[src/rtl/seq_detector_param.sv]
// seq_detector_param
// Serial sequence detector with a run-time programmable pattern of up to PAT_W
// bits. Each bit has a don't-care mask, and matches can be overlapping or
// non-overlapping. The match pulse is registered, and a saturating counter
// tracks the number of matches.
//
// Input qualification: in_bit is consumed on every rising clk edge where
// in_valid=1. There is no back-pressure, so the detector always accepts.
// cfg_load has priority over in_valid, and a bit offered in a cfg_load cycle
// is dropped.
//
// Optional build macro SEQ_DETECTOR_TRACE_EN: when it is defined, every
// accepting edge prints a binary trace line (state, in_bit, next history,
// next fill, hit). Ports and timing are identical with or without it.
module seq_detector_param #(
   parameter int PAT_W = 4,
   parameter int CNT_W = 8
) (
   input  logic                         clk,
   input  logic                         rst,
   input  logic                         in_valid,
   input  logic                         in_bit,
   input  logic                         cfg_load,
   input  logic [PAT_W-1:0]             cfg_pattern,
   input  logic [PAT_W-1:0]             cfg_mask,
   input  logic [$clog2(PAT_W+1)-1:0]   cfg_len,
   input  logic                         cfg_overlap,
   output logic                         match,
   output logic [CNT_W-1:0]             match_count,
   output logic                         armed
);

   localparam int               LEN_W   = $clog2(PAT_W + 1);
   localparam logic [LEN_W-1:0] LEN_MAX = LEN_W'(PAT_W);
   localparam logic [CNT_W-1:0] CNT_MAX = '1;

   // The FSM state is visible on the armed output (S_ARMED <=> armed=1).
   typedef enum logic [0:0] {
      S_FILL  = 1'b0,
      S_ARMED = 1'b1
   } state_t;

   state_t            r_state;
   state_t            w_state_n;

   // Latched configuration
   logic [PAT_W-1:0]  r_pattern;
   logic [PAT_W-1:0]  r_mask;
   logic [LEN_W-1:0]  r_len;
   logic              r_overlap;

   // History holds the PAT_W-1 most recent bits. The oldest bit of a PAT_W-wide
   // window is always the bit that falls off on the next shift, so the full
   // window exists only as w_hist_n (stored bits plus the incoming bit).
   logic [PAT_W-2:0]  r_hist;
   logic [LEN_W-1:0]  r_fill;
   logic              r_match;
   logic [CNT_W-1:0]  r_count;

   logic [LEN_W-1:0]  w_fill_n;
   logic [LEN_W-1:0]  w_fill_inc;
   logic              w_match_n;
   logic [CNT_W-1:0]  w_count_n;
   logic [LEN_W-1:0]  w_len_cfg;
   logic [PAT_W-1:0]  w_hist_n;
   logic [PAT_W-1:0]  w_len_mask;
   logic [PAT_W-1:0]  w_cmp_en;
   logic              w_bits_ok;
   logic              w_hit;
   logic              w_accept;

   // A bit is taken only when no configuration load competes for the cycle.
   assign w_accept = in_valid & ~cfg_load;

   // A length of zero, or one longer than the register, falls back to the full width.
   always_comb begin
      w_len_cfg = cfg_len;
      if ((cfg_len == '0) || (cfg_len > LEN_MAX)) begin
         w_len_cfg = LEN_MAX;
      end
   end

   // Window after shifting in the current bit. Bit 0 is the newest bit.
   assign w_hist_n = {r_hist, in_bit};

   // Positions inside the active window (k < len). All others are ignored.
   always_comb begin
      w_len_mask = '0;
      for (int k = 0; k < PAT_W; k++) begin
         w_len_mask[k] = (LEN_W'(k) < r_len);
      end
   end

   assign w_cmp_en  = r_mask & w_len_mask;
   assign w_bits_ok = (((w_hist_n ^ r_pattern) & w_cmp_en) == '0);

   // Fill count after accepting this bit. It saturates at len.
   always_comb begin
      w_fill_inc = r_fill;
      if (r_fill < r_len) begin
         w_fill_inc = r_fill + LEN_W'(1);
      end
   end

   // A hit needs a full window and agreement on every compared position.
   assign w_hit = (w_fill_inc >= r_len) && w_bits_ok;

   // Next-state, fill, match and counter decisions
   always_comb begin
      w_state_n = r_state;
      w_fill_n  = r_fill;
      w_match_n = 1'b0;
      w_count_n = r_count;
      if (cfg_load) begin
         w_state_n = S_FILL;
         w_fill_n  = '0;
         w_count_n = '0;
      end else if (in_valid) begin
         w_fill_n  = w_fill_inc;
         w_match_n = w_hit;
         if (w_hit && (r_count != CNT_MAX)) begin
            w_count_n = r_count + CNT_W'(1);
         end
         case (r_state)
            S_FILL: begin
               // A hit on the completing bit counts in both modes. In
               // non-overlapping mode, that hit consumes the window right away.
               if (w_hit && !r_overlap) begin
                  w_fill_n = '0;
               end else if (w_fill_inc == r_len) begin
                  w_state_n = S_ARMED;
               end
            end
            S_ARMED: begin
               if (w_hit && !r_overlap) begin
                  w_state_n = S_FILL;
                  w_fill_n  = '0;
               end
            end
            default: begin
               w_state_n = S_FILL;
               w_fill_n  = '0;
            end
         endcase
      end
   end

   // State and fill registers
   always_ff @(posedge clk) begin
      if (rst) begin
         r_state <= S_FILL;
         r_fill  <= '0;
      end else begin
         r_state <= w_state_n;
         r_fill  <= w_fill_n;
      end
   end

   // Registered match pulse and saturating counter. Both update on the accepting edge.
   always_ff @(posedge clk) begin
      if (rst) begin
         r_match <= 1'b0;
         r_count <= '0;
      end else begin
         r_match <= w_match_n;
         r_count <= w_count_n;
      end
   end

   // Configuration latch
   always_ff @(posedge clk) begin
      if (rst) begin
         r_pattern <= '0;
         r_mask    <= '1;
         r_len     <= LEN_MAX;
         r_overlap <= 1'b1;
      end else if (cfg_load) begin
         r_pattern <= cfg_pattern;
         r_mask    <= cfg_mask;
         r_len     <= w_len_cfg;
         r_overlap <= cfg_overlap;
      end
   end

   // History shift register. It is flushed by reset or by a configuration load.
   always_ff @(posedge clk) begin
      if (rst) begin
         r_hist <= '0;
      end else if (cfg_load) begin
         r_hist <= '0;
      end else if (in_valid) begin
         r_hist <= w_hist_n[PAT_W-2:0];
      end
   end

   assign match       = r_match;
   assign match_count = r_count;
   assign armed       = (r_state == S_ARMED);

`ifdef SEQ_DETECTOR_TRACE_EN
   // Print one binary trace line per accepted bit.
   always_ff @(posedge clk) begin
      if (!rst && w_accept) begin
         $display("seq_trace state=%b bit=%b hist=%b fill=%b hit=%b",
                  r_state, in_bit, w_hist_n, w_fill_inc, w_hit);
      end
   end
`else
   // Default build produces no trace output.
`endif

endmodule
[config.mk]
export PLATFORM = ihp-sg13g2
export DESIGN_NAME = seq_detector_param
export DESIGN_NICKNAME = d
export VERILOG_FILES = /design/src/rtl/seq_detector_param.sv
export SDC_FILE = /design/constraint.sdc
export NUM_CORES = 1
export LEC_CHECK = 0
export BUFFER_PORTS_ARGS = -buffer_cell sg13g2_buf_1
export CORE_ASPECT_RATIO = 0.6
export CORE_MARGIN = 25
export CORE_UTILIZATION = 24
export CTS_CLUSTER_SIZE = 8
export DETAILED_ROUTE_END_ITERATION = 6
export PLACE_DENSITY = 0.5
export SLEW_MARGIN = 0
export SYNTH_ARGS = -nofsm -noshare
export SYNTH_HDL_FRONTEND = slang
export SYNTH_SLANG_ARGS = --single-unit
[constraint.sdc]
create_clock -name clk -period 4.1 [get_ports clk]
set_clock_uncertainty 0.2 [all_clocks]
set_input_delay 0.82 -clock clk [delete_from_list [all_inputs] [get_ports clk]]
set_output_delay 0.82 -clock clk [all_outputs]
set_load 0.01 [all_outputs]
==> summary.md, run 1 <==
| Metric | Value |
|---|---|
| Final hold violations | 0 |
| Critical Path AT | 1.90 ns |
| Sinks on Clock Net | 28 |
| Pwr Total | 0.5738 mW |
| Nets | roughly 270 |
| XOR/XNOR Fraction of Synth Area | under 10% |
| Synth warn | 1 |
| Max cap viols | 0 |
| Simple-gate share of the synthesized area | slightly below 30% |
| Cell with the most instances after synthesis | dfrbpq_1 |
| Register area share after synthesis | 46.35% |
| Clock power frac | a little over a quarter |
| WL/cell | between 20 and 25 um |
| Hold path startpoint | r_fill[1] |
| Post-route DRC | 0 |
| Final min period | 2.071 ns |
| CP Launch Type | input port |
| Post-DP Area | 3280 um^2 |
| Status | completed |
| Largest family of logic cells by synthesized area | simple AND/OR/NAND/NOR gates |
| Global route overflow | 0 |
| RR Startpoint | r_len[0] |
| P per Cell Area | between 150 and 200 nW/um^2 |
| ANT nets after route | 0 |
| Mux contribution to synthesized area | ~3.7% |
| Setup TNS | 0 ns |
| Post-DP HPWL | between 4 and 5 mm |
| Clk slew on worst S/H paths | 0.03 ns |
| Worst Max-Slew Pin Slew | approximately 0.26 ns |
| Final slew viol count | 0 |
| Total number of vias | 1357 |
| Top Ports | 27 |
| Sw Ratio | 16.09% |
| Rows | 22 |
| Max-fanout violation count | 0 |
| TritonCTS clock tree | built |
| Resized cells post-CTS | 0 |
| Vias in the first global route | 1474 |
| Yosys reg bits | 28 |
| Initial antenna violation count | 0 |
| Leak | 536.6 nW |
| Worst slew margin | 89.55% |
| Yosys cell types | 36 |
| Post-synthesis compound-gate area fraction | a little under an eighth |
| Synth top area cells | dfrbpq_1, a21oi_1, nand2b_1 |
| Int Pwr | just under 0.5 mW |
| WL final | about 5.5 mm |
| CP Max Fanout | 8 |
| Max Fclk | 482.8 MHz |
| Combinational Power Share | under 10% |
| Initial Util | between 20% and 30% |
| DR vias/cell | approximately 5.5 |
| Synth Flop Type | dfrbpq_1 |
| Chip width | slightly below 200 um |
| 1st-pass router iterations | 4 |
| Post-route design area | between 3000 and 4000 um^2 |
| Clk buf depth | 2 |
| Clk Latency, worst-skew pair | ~0.14 ns |
| Core ar. | about 12000 um^2 |
| Total CTS buffers | 5 |
| Yosys top cell by area | dfrbpq_1 |
| Cell area after synthesis | slightly below 3000 um^2 |
| Period utilization | between 50% and 60% |
| Share of layout cells above drive strength 1 | between 5 and 6% |
| Sequential fraction of design power | between 60 and 70% |
| # port buffers | 26 |
| Mapped Cells | about 190 |
| Post-synth top cells | dfrbpq_1, a21oi_1, nand2_1 |
| Max IR drop VDD | between 1500 and 2000 uV |
| CP required | 3.93 ns |
| Tapcells | 0 |
| Crit path kind | in -> reg |
| Min-delay worst type | reg -> reg |
| Critical Path Sink Type | flop |
| GRT Total Usage | ~3% |
| Antenna Cells | 0 |
| RSZ-0062 raised after global routing | no |
| Drt initial violations | 35 |
| Setup violators final | 0 |
| H-tree Lvls | 2 |
| Root buf cell | buf_8 |
| Area delta synth->final | 14.84% |
| Mean post-synth cell area | 15.91 um^2 |
| Worst Setup SP | in_bit |
| Final GP Congestion | between 0.4 and 0.5 |
| Setup bufs post-CTS | 0 |
| Largest net degree at the start of global routing | 9 |
| Die area | 26300 um^2 |
| First-pass GRT wire length | a little under 9 mm |
| Share of the synthesized area in the top cell type | 46.35% |
| CTS Hold Bufs | 0 |
| Net Switching | 0.09232 mW |
| Die Span Y | about 140 um |
-- final timing paths --
path	end	cells after the start	slack [ns]
setup / recovery	match_count[3]	8	2.03
hold / removal	r_fill[1]	2	0.1
setup reg to reg	match_count[3]	7	2.38
hold reg to reg	r_fill[1]	2	0.1
-- worst max-delay path, stage by stage --
cell,delay (ns)
buf_1,0.07
xor2_1,0.11
nand3_1,0.05
nand3_1,0.15
nor4_2,0.21
buf_1,0.21
nand3_1,0.13
mux2_1,0.15
-- power by group through the flow --
| stage | combinational, mW | clock [mW] | sequential [mW] |
|---|---|---|---|
| 3_5_place_dp | 0.0419 | 0 | 0.380 |
| 4_1_cts | 0.0420 | 0.162 | 0.377 |
| 6_report | 0.0421 | 0.155 | 0.377 |
| 2_1_floorplan | 0.0339 | 0 | 0.379 |
| 3_3_place_gp | 0.0419 | 0 | 0.380 |
| 5_1_grt | 0.0480 | 0.173 | 0.377 |
-- per-layer routing --
layer   routed length, um  GRT usage, %
Metal4                 43             0
Metal3               2928         6.020
Metal2               2510         5.852
Metal5                  0             0
-- through the flow --
step	cells	util, %	hold slack [ns]	setup WS [ns]
global placement	242	27.67	0.08741	1.913
global route	247	28.67	0.1293	1.921
detailed placement	242	27.67	0.09665	1.866
finish	247	28.67	0.09963	2.029
floorplan	213	-	0.08924	2.164
CTS	247	28.67	0.1058	2.023
-- sequential cells by signal, summed over array words and instances, names as in the netlist --
signal	count
r_hist	3
r_mask	4
armed	1
match	1
r_overlap	1
match_count	8
r_pattern	4
r_fill	3
r_len	3
-- area by class of cell --
| type | instances | area [um^2] |
|---|---|---|
| fillers | 819 | 8457 |
| multi-input cells | 141 | 1388 |
| flip-flops and latches | 28 | 1372 |
| repair buffers | 39 | 283.0 |
| tie cells | 28 | 203.2 |
| clock buffers | 5 | 117.9 |
| inverters | 6 | 34.47 |
-- layout by cell type, fill, tap and decap left out, types with 7 or more instances in the layout --
cell / instances
nand3_1: 11
and2_1: 7
dfrbpq_1: 28
or2_1: 7
nand2b_1: 16
buf_1: 39
nor2_1: 12
o21ai_1: 13
nand2_1: 19
tiehi: 28
a21oi_1: 20
-- logic make-up (layout without fill, tap and decap cells) --
group / Yosys count / count (layout)
AOI/OAI and AO/OA: 37 / 37
other: 1 / 28
muxes: 6 / 6
and+or+nand+nor: 93 / 93
DFF: 28 / 28
buffers and inverters: 16 / 50
xor gates and xnor gates: 5 / 5
Power figures use the tool's default switching activity.
==> run 2: changes to the inputs <==
--- a/config.mk
+++ b/config.mk
@@ -11,7 +11,7 @@
 export CORE_UTILIZATION = 24
 export CTS_CLUSTER_SIZE = 8
 export DETAILED_ROUTE_END_ITERATION = 6
-export PLACE_DENSITY = 0.5
+export PLACE_DENSITY = 0.51
 export SLEW_MARGIN = 0
 export SYNTH_ARGS = -nofsm -noshare
 export SYNTH_HDL_FRONTEND = slang
==> constraint.sdc (replaced) <==
create_clock -name clk -period 1.7 [get_ports clk]
set_clock_uncertainty 0.2 [all_clocks]
set_input_delay 0.34 -clock clk [delete_from_list [all_inputs] [get_ports clk]]
set_output_delay 0.34 -clock clk [all_outputs]
set_load 0.01 [all_outputs]
==> run 2 against run 1 <==
Against the previous run:
- combinational power is 140% higher
- via count down 0.66%
- worst setup slack got worse by 1.9 ns
- clock power up 140%
- largest power group unchanged
==> summary.md, run 2 (synthesized netlist as in run 1, its figures left out) <==
| Metric | Value |
|---|---|
| Die area | 26300 um^2 |
| # port buffers | 26 |
| Post-DP HPWL | 4.536 mm |
| Rows | 22 |
| Net Switching | roughly 0.23 mW |
| First-pass GRT wire length | approximately 9.1 mm |
| ANT nets after route | 0 |
| Global route overflow | 0 |
| Sw Ratio | between 15 and 20% |
| Worst Max-Slew Pin Slew | approximately 0.24 ns |
| Root buf cell | buf_8 |
| Internal reg-to-reg setup slack | between 0.15 and 0.2 ns |
| Initial Util | between 20% and 30% |
| Setup bufs post-CTS | 0 |
| 1st-pass router iterations | 4 |
| Worst Setup SP | r_len[0] |
| Pwr Total | around 1.4 mW |
| Tapcells | 0 |
| Final hold violations | 0 |
| Leak | 529.2 nW |
| Critical Path Sink Type | flop |
| Share of layout cells above drive strength 1 | under 10% |
| Sinks on Clock Net | 28 |
| Metal4 wire length | roughly 10 um |
| Sequential fraction of design power | about two thirds |
| WHS Path Cells | 2 |
| Largest net degree at the start of global routing | 9 |
| Max cap viols | 0 |
| Total CTS buffers | 5 |
| Post-route design area | 3451 um^2 |
| Max IR drop VDD | slightly below 3000 uV |
| DR vias/cell | between 5 and 6 |
| RSZ-0062 raised after global routing | no |
| Clk slew on worst S/H paths | 0.03 ns |
| CP Launch Type | flop |
| Metal3 wire length | around 3.0 mm |
| H-tree Lvls | 2 |
| Top Ports | 27 |
| Vias in the first global route | roughly 1500 |
| Setup violators final | 0 |
| Max Fclk | approximately 650 MHz |
| Resized cells post-CTS | 0 |
| CP required | 1.53 ns |
| RR Startpoint | r_len[0] |
| Initial antenna violation count | 0 |
| Nets | ~270 |
| Final GP Congestion | roughly 0.51 |
| Slowest CP cell | nor4_2 |
| Most frequent cell on the critical path | a21oi_1 |
| TritonCTS clock tree | built |
| Worst path cell trace | nand2b_2, a21oi_1, o21ai_1, nor4_2, buf_2, a21oi_1, nand2b_1 |
| CTS Hold Bufs | 0 |
| WL/cell | roughly 22 um |
| Slowest stage delay, CP | between 0.2 and 0.3 ns |
| Final min period | approximately 1.5 ns |
| Crit path kind | reg -> reg |
| Critical Path AT | 1.36 ns |
| Worst Reg-to-Reg Cells | 7 |
| Int Pwr | approximately 1.2 mW |
| Hold endpoint | match_count[7] |
| WL final | 5.487 mm |
| Max-fanout violation count | 0 |
| Chip width | a little under 200 um |
| Final slew viol count | 0 |
| Clock power frac | between 20 and 30% |
| Clk Latency, worst-skew pair | roughly 0.15 ns |
| Min-delay worst type | reg -> reg |
| Area delta synth->final | 16.62% |
| P per Cell Area | 402.9 nW/um^2 |
| CP Max Fanout | 6 |
| Most frequent cells in the layout | buf_1, dfrbpq_1, tiehi, a21oi_1, nand2_1 |
| Status | completed |
| Worst slew margin | 90.35% |
| Combinational Power Share | 7.3% |
| Post-route DRC | 0 |
| Period utilization | around nine tenths |
| Die Span Y | between 100 and 150 um |
| Most common cell after layout, fill and taps aside | buf_1 |
| Final core occ | between 20% and 30% |
| Antenna Cells | 0 |
| Core ar. | between 10000 and 15000 um^2 |
| Metal2 WL | approximately 2.5 mm |
| FF-to-FF End | match_count[1] |
| Drt initial violations | 47 |
| Hold path startpoint | match_count[7] |
| Max reg flops | 8 |
| Clk buf depth | 2 |
| Setup TNS | 0 ns |
| Total number of vias | between 1000 and 1500 |
| Top Family by Delay on Critical Path | simple AND/OR/NAND/NOR gates |
| GRT Total Usage | 3.074% |
| Crit path buffers/inverters | 1 |
| Post-DP Area | approximately 3300 um^2 |
-- run 2: changes by cell type in the layout (fill, tap and decap cells not counted) --
cell,before,now
buf_2,0,1
buf_1,39,45
-- run 2: worst register-to-register path, stage delays in order (launching register included) --
cell	delay, ns
dfrbpq_1	0.21
nand2b_2	0.17
a21oi_1	0.10
o21ai_1	0.13
nor4_2	0.27
buf_2	0.17
a21oi_1	0.07
nand2b_1	0.08
-- run 2: stage by stage --
stage	setup slack [ns]	std cells	hold WS, ns
6_report	0.1730	254	0.1014
4_1_cts	0.1088	253	0.1059
5_1_grt	0.03448	254	0.1208
3_3_place_gp	0.1105	248	0.08896
3_5_place_dp	0.07763	248	0.09644
2_1_floorplan	0.2438	213	0.08924
-- run 2: power by group through the flow --
stage | Sequential (mW) | Combinational (mW) | Clock, mW
finish | 0.910 | 0.102 | 0.379
global route | 0.911 | 0.117 | 0.421
CTS | 0.910 | 0.102 | 0.393
detailed placement | 0.919 | 0.101 | 0
global placement | 0.918 | 0.102 | 0
floorplan | 0.913 | 0.0817 | 0
-- run 2: worst max-delay path by stage --
stage,to,slack [ns],depth (start not counted)
4_1_cts,match_count[1],0.11,7
5_1_grt,match_count[1],0.03,7
3_5_place_dp,match_count[1],0.08,8
6_report,match_count[1],0.17,7
2_1_floorplan,match_count[6],0.24,7
3_3_place_gp,match_count[1],0.11,8
-- run 2: per-layer routing --
metal | part of all wire (%) | vias up | global-route usage [%]
Metal3 | 54 | 7 | 6.087
Metal5 | 0 | - | 0
Metal4 | 0.18 | 0 | 0
Metal1 | - | 763 | -
Metal2 | 46 | 578 | 6.168
-- run 2: area by class of cell --
type,count,area [um^2]
timing repair buffer,46,335.7
fill,846,8404
tie,28,203.2
clock buffer,5,117.9
sequential,28,1372
multi-input combinational,141,1388
inverter,6,34.47
==> run 3: changes to the inputs <==
--- a/config.mk
+++ b/config.mk
@@ -5,7 +5,7 @@
 export SDC_FILE = /design/constraint.sdc
 export NUM_CORES = 1
 export LEC_CHECK = 0
-export BUFFER_PORTS_ARGS = -buffer_cell sg13g2_buf_1
+export BUFFER_PORTS_ARGS = -buffer_cell sg13g2_buf_4
 export CORE_ASPECT_RATIO = 0.6
 export CORE_MARGIN = 25
 export CORE_UTILIZATION = 24
==> run 3 against run 2 <==
Against the previous run:
- register-to-register slack about the same
- critical path depth up 2
- final area up 6.0%
- cell count up 0.79%
- core utilization up 1.7 points
- non-clock buffer count up 2
- die area unchanged
- largest cell class unchanged
- largest power group unchanged
- highest routed layer is now Metal3
==> summary.md, run 3 (synthesized netlist as in run 1, its figures left out) <==
| Metric | Value |
|---|---|
| Clk slew on worst S/H paths | about 0.030 ns |
| Metal2 WL | between 2 and 3 mm |
| Max-fanout violation count | 0 |
| Leak | 523.2 nW |
| TritonCTS clock tree | built |
| Metal4 wire length | 0 um |
| Total CTS buffers | 5 |
| Top Ports | 27 |
| ANT nets after route | 0 |
| DR vias/cell | 5.211 |
| Nets | 275 |
| Total number of vias | around 1300 |
| Most frequent cells in the layout | dfrbpq_1, tiehi, buf_4, a21oi_1 |
| CP Max Fanout | 5 |
| Period utilization | 89.86% |
| Max reg flops | 8 |
| Area delta synth->final | 23.61% |
| Core ar. | ~12000 um^2 |
| Finished Layout Cells | 256 |
| Final GP Congestion | between 0.5 and 0.6 |
| Worst Max-Slew Pin Slew | slightly below 0.2 ns |
| Tapcells | 0 |
| WL final | about 5.7 mm |
| Critical Path Sink Type | flop |
| Drt initial violations | 36 |
| GRT Total Usage | ~3.2% |
| Antenna Cells | 0 |
| WL/cell | about 22 um |
| Slowest stage delay, CP | approximately 0.22 ns |
| CP required | around 1.5 ns |
| Final hold violations | 0 |
| 1st-pass router iterations | 4 |
| Metal3 wire length | 3.058 mm |
| Global route overflow | 0 |
| Pwr Total | about 1.4 mW |
| Chip width | 193.4 um |
| Vias in the first global route | between 1500 and 2000 |
| Hold path startpoint | match_count[7] |
| Max Fclk | between 600 and 700 MHz |
| CTS Hold Bufs | 0 |
| Max IR drop VDD | around 4400 uV |
| Resized cells post-CTS | 0 |
| Max cap viols | 0 |
| Final min period | approximately 1.5 ns |
| Critical Path AT | 1.35 ns |
| Share of layout cells above drive strength 1 | 16.41% |
| Post-route DRC | 0 |
| P per Cell Area | 383.9 nW/um^2 |
| Initial Util | 24.96% |
| Setup violators final | 0 |
| Slowest CP cell | dfrbpq_1 |
| Die area | around 26000 um^2 |
| WHS Path Cells | 2 |
| CP Launch Type | flop |
| Sinks on Clock Net | 28 |
| Rows | 22 |
| FILL cells | 826 |
| FF-to-FF End | match_count[2] |
| # port buffers | 26 |
| Worst slew margin | just over 90% |
| RR Startpoint | r_len[0] |
| Clk buf depth | 2 |
| Clk Latency, worst-skew pair | about 0.15 ns |
| First-pass GRT wire length | 9.446 mm |
| Final slew viol count | 0 |
| Internal reg-to-reg setup slack | 0.17 ns |
| Status | completed |
| Post-DP HPWL | ~4.6 mm |
| Post-Place Cells | 250 |
| RSZ-0062 raised after global routing | no |
| Worst path cell trace | buf_1, or3_1, nand3_1, nand3_1, nor4_2, buf_2, buf_2, a21oi_1, nand2b_1 |
| Setup TNS | 0 ns |
| Hold endpoint | match_count[7] |
| H-tree Lvls | 2 |
| Initial antenna violation count | 0 |
| Worst Reg-to-Reg Cells | 9 |
| Crit path kind | reg -> reg |
| Die Span Y | roughly 140 um |
| Final core occ | 30.85% |
| Min-delay worst type | reg -> reg |
| Largest net degree at the start of global routing | 9 |
| Root buf cell | buf_8 |
-- run 3: critical path: cells and delay by family (launching register included) --
family | cells | cell delay, ns
AND/OR/NAND/NOR | 5 | 0.58
buffers and inverters | 3 | 0.35
flip-flops | 1 | 0.22
AO/OA/AOI/OAI | 1 | 0.07
-- run 3: routing by layer --
metal	GRT usage [%]	part of all wire (%)	vias to the layer above
Metal3	6.340	54	0
Metal2	6.361	46	563
Metal1	-	-	771
Metal4	0	0	0
Metal5	0	0	-
-- run 3: worst max-delay path by stage --
stage | startpoint | to | slack [ns] | depth (start not counted)
2_1_floorplan | in_bit | match_count[6] | 0.24 | 7
3_5_place_dp | in_bit | match_count[2] | 0.1 | 8
4_1_cts | r_len[0] | match_count[2] | 0.10 | 8
5_1_grt | r_len[0] | armed | 0.008 | 7
3_3_place_gp | in_bit | match_count[1] | 0.11 | 8
6_report | r_len[0] | match_count[2] | 0.17 | 9
-- run 3: per-stage QoR --
stage | instance area, um^2 | hold slack [ns] | worst slack [ns]
floorplan | 3155 | 0.08924 | 0.2438
finish | 3658 | 0.1086 | 0.1724
CTS | 3649 | 0.1149 | 0.1005
global route | 3658 | 0.1322 | 0.008380
global placement | 3531 | 0.1068 | 0.1149
detailed placement | 3531 | 0.1062 | 0.09514
-- run 3: area by class of cell --
type                            count  area (um^2)  share of cell area (%)
Tie cell                           28        203.2                   5.556
Multi-Input combinational cell    141         1388                   37.95
Sequential cell                    28         1372                   37.50
Clock buffer                        5        117.9                   3.224
Timing Repair Buffer               48        542.5                   14.83
Inverter                            6        34.47                  0.9425
-- run 3: repair_timing --
action / CTS / global route
setup buffers: 0 / 1
hold endpoints to repair: 0 / 0
setup endpoints to repair: 0 / 4
-- run 3: report_power, final --
| group | total (mW) | internal, mW | switching, mW |
|---|---|---|---|
| sequential | 0.909 | 0.900 | 0.00937 |
| combinational | 0.117 | 0.0576 | 0.0598 |
| clock | 0.378 | 0.218 | 0.160 |
